**config.mk**
```make
export PLATFORM = ihp-sg13g2
export DESIGN_NAME = mimo_dsp
export DESIGN_NICKNAME = d
export VERILOG_FILES = /design/src/rtl/mimo_dsp.sv
export SDC_FILE = /design/constraint.sdc
export NUM_CORES = 1
export LEC_CHECK = 0
export BUFFER_PORTS_ARGS = -buffer_cell sg13g2_buf_1
export CORE_UTILIZATION = 45
export CTS_CLUSTER_DIAMETER = 120
export DETAILED_ROUTE_END_ITERATION = 6
export PLACE_DENSITY_LB_ADDON = 0.1
export RECOVER_POWER = 100
export SYNTH_ARGS = -nofsm -noshare
export SYNTH_HDL_FRONTEND = slang
export SYNTH_SLANG_ARGS = --single-unit
```
**constraint.sdc**
```tcl
create_clock -name clk -period 3.22 [get_ports clk]
set_clock_uncertainty 0.1 [all_clocks]
set_input_delay 0.644 -clock clk [delete_from_list [all_inputs] [get_ports clk]]
set_output_delay 0.644 -clock clk [all_outputs]
set_load 0.005 [all_outputs]
```
**src/rtl/mimo_dsp.sv**
```systemverilog
// mimo_dsp: N-lane cyclic spatial mixer for the MIMO receive path.
// Each output lane is its own sample plus half of the next lane's sample,
// saturated back to DATA_WIDTH. Two registered stages, one vector per cycle.
module mimo_dsp #(
  parameter int unsigned N          = 4,
  parameter int unsigned DATA_WIDTH = 16
) (
  input  logic                    clk,
  input  logic                    rst,
  input  logic [N*DATA_WIDTH-1:0] data_in,
  output logic [N*DATA_WIDTH-1:0] data_out
);

  localparam int unsigned DW = DATA_WIDTH;
  // One guard bit is enough: |x + x/2| stays below 2^DW.
  localparam int unsigned SW = DATA_WIDTH + 1;

  localparam logic signed [SW-1:0] SAT_MAX = {2'b00, {(DW-1){1'b1}}};
  localparam logic signed [SW-1:0] SAT_MIN = {2'b11, {(DW-1){1'b0}}};

  logic [N*DW-1:0] x_q;
  logic [N*DW-1:0] mix_c;

  // Stage 1: capture the raw lane samples.
  always_ff @(posedge clk or negedge rst) begin
    if (!rst) begin
      x_q <= '0;
    end else begin
      x_q <= data_in;
    end
  end

  for (genvar i = 0; i < N; i++) begin : g_lane
    // Cyclic neighbour; a single lane mixes with itself.
    localparam int unsigned J = (i + 1) % N;

    logic signed [SW-1:0] own_c;
    logic signed [SW-1:0] nbr_c;
    logic signed [SW-1:0] sum_c;
    logic        [DW-1:0] sat_c;

    // Widen both samples, add own + (neighbour >>> 1), clip to DW bits.
    always_comb begin
      own_c = {x_q[i*DW+DW-1], x_q[i*DW +: DW]};
      nbr_c = {x_q[J*DW+DW-1], x_q[J*DW +: DW]};
      sum_c = own_c + (nbr_c >>> 1);
      sat_c = sum_c[DW-1:0];
      if (sum_c > SAT_MAX) begin
        sat_c = SAT_MAX[DW-1:0];
      end else if (sum_c < SAT_MIN) begin
        sat_c = SAT_MIN[DW-1:0];
      end
    end

    assign mix_c[i*DW +: DW] = sat_c;
  end

  // Stage 2: register the mixed, saturated lanes.
  always_ff @(posedge clk or negedge rst) begin
    if (!rst) begin
      data_out <= '0;
    end else begin
      data_out <= mix_c;
    end
  end

endmodule

```
==> impl_metrics.env, run 1 <==
export IMPL_drt_wl_total_um=24600
export IMPL_grt_pass1_wl_um=37900
export IMPL_multi_input_area_mm2=0.00492
export IMPL_outcome="finished, violations left"
export IMPL_rows=42
export IMPL_layout_nets=914
export IMPL_drtAntennaViolNets=0
export IMPL_synthTopCellsByCount="dfrbpq_1 (128), o21ai_1 (99), xnor2_1 (80)"
export IMPL_clk_pin_slew_ns=0.02
export IMPL_cts_post_setup_buffers_inserted=0
export IMPL_p_comb_frac=0.095
export IMPL_hold_end="data_out[63]"
export IMPL_hold_viol=0
export IMPL_period_needed_ns=2.81
export IMPL_syn2layout_area_growth_pct=16.8
export IMPL_powerDensity_mw_per_mm2=350
export IMPL_globalplace_congestion=0.514
export IMPL_die_area_mm2=0.0395
export IMPL_portBuffers=129
export IMPL_dr_wl_metal3_um=11200
export IMPL_syn_mean_instance_area_um2=17.5
export IMPL_start_kind="register"
export IMPL_initial_core_util=0.466
export IMPL_slew_viol_final=0
export IMPL_ioPinCount=130
export IMPL_end_kind="register"
export IMPL_clkPwrFrac=0.414
export IMPL_fin_util=0.544
export IMPL_tightestPinTransition_ns=0.460
export IMPL_synth_largest_area_cell="dfrbpq_1"
export IMPL_synth_seq_cells=128
export IMPL_r2r_slack_ns=0.41
export IMPL_p_total_mw=4.93
export IMPL_seqPwrFrac=0.490
export IMPL_cts_hold_buffers=0
export IMPL_r2r_end="data_out[22]"
export IMPL_relSlewSlack=0.817
export IMPL_cap_viol_max_count=0
export IMPL_post_cts_resized=0
export IMPL_tap_cell_count=0
export IMPL_critPathKind="register to register"
export IMPL_reg2reg_depth=12
export IMPL_drc_errors=0
export IMPL_rsz0062_at_grt="no"
export IMPL_synth_cell_types=34
export IMPL_grt_pass1_vias=5362
export IMPL_holdPathStages=2
export IMPL_setup_viol=0
export IMPL_leakage_nw=833
export IMPL_cts_root_buf="buf_8"
export IMPL_min_delay_start="x_q[15]"
export IMPL_first_pass_iters=5
export IMPL_r2r_start="x_q[33]"
export IMPL_routed_via_count=5146
export IMPL_cts_buffers=49
export IMPL_nFillCells=1434
export IMPL_synth_fp_nets=757
export IMPL_ys_warn_count=1
export IMPL_via_per_inst=6.08
export IMPL_max_freq_ghz=0.356
export IMPL_die_h_um=199
export IMPL_violations="fanout limit"
export IMPL_synthTopCellsByArea="dfrbpq_1 (52%), xnor2_1 (9.6%), o21ai_1 (7.4%)"
export IMPL_setup_tns_ns=0
export IMPL_cts_htree_levels=5
export IMPL_cp_required_ns=3.34
export IMPL_place_hpwl_um=19400
export IMPL_grt_total_usage=0.0850
export IMPL_p_int_mw=4.03
export IMPL_wl_per_cell_um=29.1
export IMPL_cts_tree="done"
export IMPL_timing_final_crit_share=0.873
export IMPL_core_mm2=0.0259
export IMPL_wl_metal4_um=558
export IMPL_vdd_ir_drop_max_mv=4.26
export IMPL_drt_iter0_markers=323
export IMPL_critical_path_arrival_ns=2.94
export IMPL_synthCells=691
export IMPL_hp_class="register to register"
export IMPL_yosysSeqAreaShare=0.520
export IMPL_die_w_um=199
export IMPL_wl_metal2_um=12800
export IMPL_drv_fanout=1
export IMPL_drive_gt1_frac=0.0650
export IMPL_synth_most_common_cell="dfrbpq_1"
export IMPL_path_max_fanout=8
export IMPL_grt_max_degree=17
export IMPL_clock_latency_ns=0.36
export IMPL_yosys_area_top_type_share=0.520
export IMPL_switchingPower_uw=904
export IMPL_clock_sinks=128
export IMPL_cts_buffer_depth=3
export IMPL_switching_share=0.183
export IMPL_gr_total_overflow=0
export IMPL_yosys_most_used_dff="dfrbpq_1"
export IMPL_antenna_cells=0
export IMPL_syn_area_mm2=0.0121
export IMPL_regArea_mm2=0.00627
export IMPL_antenna_found_initial=0
==> cell type report <==
type / count / area share
Multi-Input combinational cell: 472 / 0.349
Sequential cell: 128 / 0.445
Timing Repair Buffer: 177 / 0.0912
Inverter: 20 / 0.00773
Clock buffer: 49 / 0.107
==> metrics by stage <==
step	setup WS (ns)	instance area, um2	hold slack [ns]	std cells
after floorplan	1.26	12100	0.225	691
after global placement	0.439	12600	0.230	797
after detailed placement	0.382	12600	0.236	797
after CTS	0.351	14100	0.234	846
after global routing	0.0429	14100	0.226	846
final	0.408	14100	0.256	846
==> state kept, by name (all words and copies together), names as in the netlist <==
signal    count
data_out     64
x_q          64
==> worst max path at each step <==
stage / startpoint / end / slack [ns] / cells past startpoint
6_report: x_q[33] / data_out[22] / 0.41 / 12
5_1_grt: x_q[18] / data_out[10] / 0.04 / 13
4_1_cts: x_q[18] / data_out[10] / 0.35 / 13
3_5_place_dp: x_q[18] / data_out[11] / 0.38 / 13
3_3_place_gp: x_q[18] / data_out[6] / 0.44 / 13
2_1_floorplan: x_q[1] / data_out[11] / 1.26 / 14
==> layout by cell type (no fill, tap or decap), drive strengths merged <==
master	n
nand2	46
inv	20
and3	5
and4	1
nor2	56
or4	4
a21oi	36
nand3b	6
a22oi	7
nor3	17
nor4	6
xnor2	80
dfrbpq	128
o21ai	99
nand4	6
a21o	18
xor2	22
buf	226
or3	1
mux2	2
nand3	10
a221oi	9
or2	18
and2	11
nand2b	6
nor2b	6
==> kinds of logic after synthesis <==
logic type	share of synthesized area
AOI/OAI and AO/OA	0.139
xor gates and xnor gates	0.123
buffers and inverters	0.0698
DFF	0.520
muxes	0.00301
and+or+nand+nor	0.146
==> power by group through the flow <==
stage,Clock [mW],Sequential [mW],Combinational (mW)
final,2.04,2.42,0.470
after global routing,2.14,2.43,0.530
after CTS,2.06,2.42,0.483
after detailed placement,0,2.43,0.479
after global placement,0,2.43,0.472
after floorplan,0,2.40,0.315
==> layer usage <==
| layer | vias up | global-route usage | part of all wire |
|---|---|---|---|
| Metal5 | - | 0 | 0 |
| Metal4 | 0 | 0.000785 | 0.023 |
| Metal3 | 110 | 0.141 | 0.46 |
| Metal2 | 2319 | 0.205 | 0.52 |
| Metal1 | 2717 | - | - |
==> worst max-delay path, stage by stage, from the launching register on <==
cell and delay (ns):
dfrbpq_1 0.25, a21oi_1 0.10, o21ai_1 0.24, a221oi_1 0.26, a21oi_1 0.15, o21ai_1 0.11, a21oi_2 0.12, a22oi_1 0.16
nor4_1 0.34, nor2_1 0.20, or4_1 0.34, buf_1 0.22, o21ai_1 0.08
Power figures use the tool's default switching activity.
==> run 2, diff against run 1 <==
--- a/config.mk
+++ b/config.mk
@@ -6,7 +6,9 @@
 export NUM_CORES = 1
 export LEC_CHECK = 0
 export BUFFER_PORTS_ARGS = -buffer_cell sg13g2_buf_1
-export CORE_UTILIZATION = 45
+export CELL_PAD_IN_SITES_DETAIL_PLACEMENT = 1
+export CELL_PAD_IN_SITES_GLOBAL_PLACEMENT = 2
+export CORE_UTILIZATION = 41
 export CTS_CLUSTER_DIAMETER = 120
 export DETAILED_ROUTE_END_ITERATION = 6
 export PLACE_DENSITY_LB_ADDON = 0.1
==> impl_metrics.env, run 2 (synthesis results as in run 1) <==
export IMPL_drc_errors=0
export IMPL_max_freq_ghz=0.349
export IMPL_drive_gt1_frac=0.0649
export IMPL_die_h_um=207
export IMPL_place_hpwl_um=21800
export IMPL_antenna_found_initial=0
export IMPL_clk_pin_slew_ns=0.03
export IMPL_layout_nets=916
export IMPL_p_total_mw=4.97
export IMPL_wl_metal2_um=14100
export IMPL_powerDensity_mw_per_mm2=353
export IMPL_end_kind="register"
export IMPL_ioPinCount=130
export IMPL_clock_sinks=128
export IMPL_path_max_fanout=8
export IMPL_die_w_um=207
export IMPL_wl_metal4_um=467
export IMPL_cts_hold_buffers=0
export IMPL_multi_input_area_mm2=0.00492
export IMPL_drtAntennaViolNets=0
export IMPL_drt_iter0_markers=248
export IMPL_tightestPinTransition_ns=0.498
export IMPL_cts_root_buf="buf_8"
export IMPL_place_inst=799
export IMPL_die_area_mm2=0.0427
export IMPL_pre_cts_ws_ns=0.289
export IMPL_cts_htree_levels=5
export IMPL_post_layout_nonfiller_instances=848
export IMPL_rows=45
export IMPL_dpl_cell_area_mm2=0.0126
export IMPL_cts_tree="done"
export IMPL_grt_total_usage=0.0890
export IMPL_start_kind="register"
export IMPL_relSlewSlack=0.801
export IMPL_cap_viol_max_count=0
export IMPL_rsz0062_at_grt="no"
export IMPL_final_cell_mix="buf_1 (178), dfrbpq_1 (128), o21ai_1 (99)"
export IMPL_clock_latency_ns=0.39
export IMPL_wl_per_cell_um=32.7
export IMPL_initial_core_util=0.415
export IMPL_route_top_layer_used="Metal4"
export IMPL_grt_pass1_wl_um=42100
export IMPL_core_mm2=0.0291
export IMPL_crit_slowest_cell="a221oi_1"
export IMPL_antenna_cells=0
export IMPL_outcome="finished, violations left"
export IMPL_holdWs_ns=0.233
export IMPL_setup_viol=0
export IMPL_syn2layout_area_growth_pct=16.9
export IMPL_cts_buffer_depth=3
export IMPL_drt_wl_total_um=27700
export IMPL_crit_chain="buf_1 -> a22oi_1 -> o21ai_1 -> o21ai_1 -> nor3_1 -> nor4_1 -> a221oi_1 -> a221oi_1 -> nor3_1 -> a21o_1 -> nor2_2 -> buf_1 -> o21ai_1"
export IMPL_cts_buffers=49
export IMPL_top_regs="data_out: 64 flops, x_q: 64 flops"
export IMPL_setup_tns_ns=0
export IMPL_cp_common_cell="o21ai_1"
export IMPL_period_needed_ns=2.86
export IMPL_tap_cell_count=0
export IMPL_critical_path_arrival_ns=2.99
export IMPL_vdd_ir_drop_max_mv=4.18
export IMPL_portBuffers=129
export IMPL_dr_wl_metal3_um=13100
export IMPL_drv_fanout=1
export IMPL_critical_path_top_delay_family="compound AO/OA/AOI/OAI gates"
export IMPL_finalInstanceArea_mm2=0.0141
export IMPL_critPathKind="register to register"
export IMPL_mostFrequentLayoutCell="buf_1"
export IMPL_cp_num_buf_inv=2
export IMPL_cts_post_setup_buffers_inserted=0
export IMPL_grt_pass1_vias=5784
export IMPL_fin_util=0.485
export IMPL_leakage_nw=951
export IMPL_layout_setup_ws_ns=0.358
export IMPL_first_pass_iters=4
export IMPL_grt_max_degree=17
export IMPL_gr_total_overflow=0
export IMPL_via_per_inst=6.20
export IMPL_hold_viol=0
export IMPL_hp_class="primary input to register"
export IMPL_post_cts_resized=0
export IMPL_timing_final_crit_share=0.889
export IMPL_slew_viol_final=0
export IMPL_cp_required_ns=3.35
export IMPL_regArea_mm2=0.00627
export IMPL_routed_via_count=5257
export IMPL_globalplace_congestion=0.511
export IMPL_slowest_delay_ns=0.45
export IMPL_violations="fanout limit"
export IMPL_nFillCells=1941
-- run 2: path summary, 6_finish.rpt --
path                       slack (ns)      endpoint   startpoint  cells after the start
hold reg to reg                  0.24  data_out[63]      x_q[63]                      2
min in group asynchronous        0.60        x_q[6]          rst                      1
max in group asynchronous        1.70  data_out[50]          rst                      4
setup / recovery                 0.36   data_out[6]      x_q[21]                     13
setup reg to reg                 0.36   data_out[6]      x_q[21]                     13
hold / removal                   0.23       x_q[58]  data_in[58]                      1
-- run 2: routing by layer --
| metal | GRT usage | vias up |
|---|---|---|
| Metal1 | - | 2722 |
| Metal2 | 0.208 | 2473 |
| Metal3 | 0.152 | 62 |
| Metal4 | 0.000730 | 0 |
| Metal5 | 0 | - |
-- run 2: final cells by class --
type                       instances  share of cell area
clock buffer                      49               0.107
sequential                       128               0.445
multi-input combinational        472               0.349
timing repair buffer             179              0.0923
inverter                          20             0.00772
-- run 2: power breakdown --
| part | switching (mW) | internal (mW) | total, mW |
|---|---|---|---|
| clock | 0.599 | 1.47 | 2.07 |
| combinational | 0.270 | 0.211 | 0.481 |
| sequential | 0.0755 | 2.35 | 2.42 |
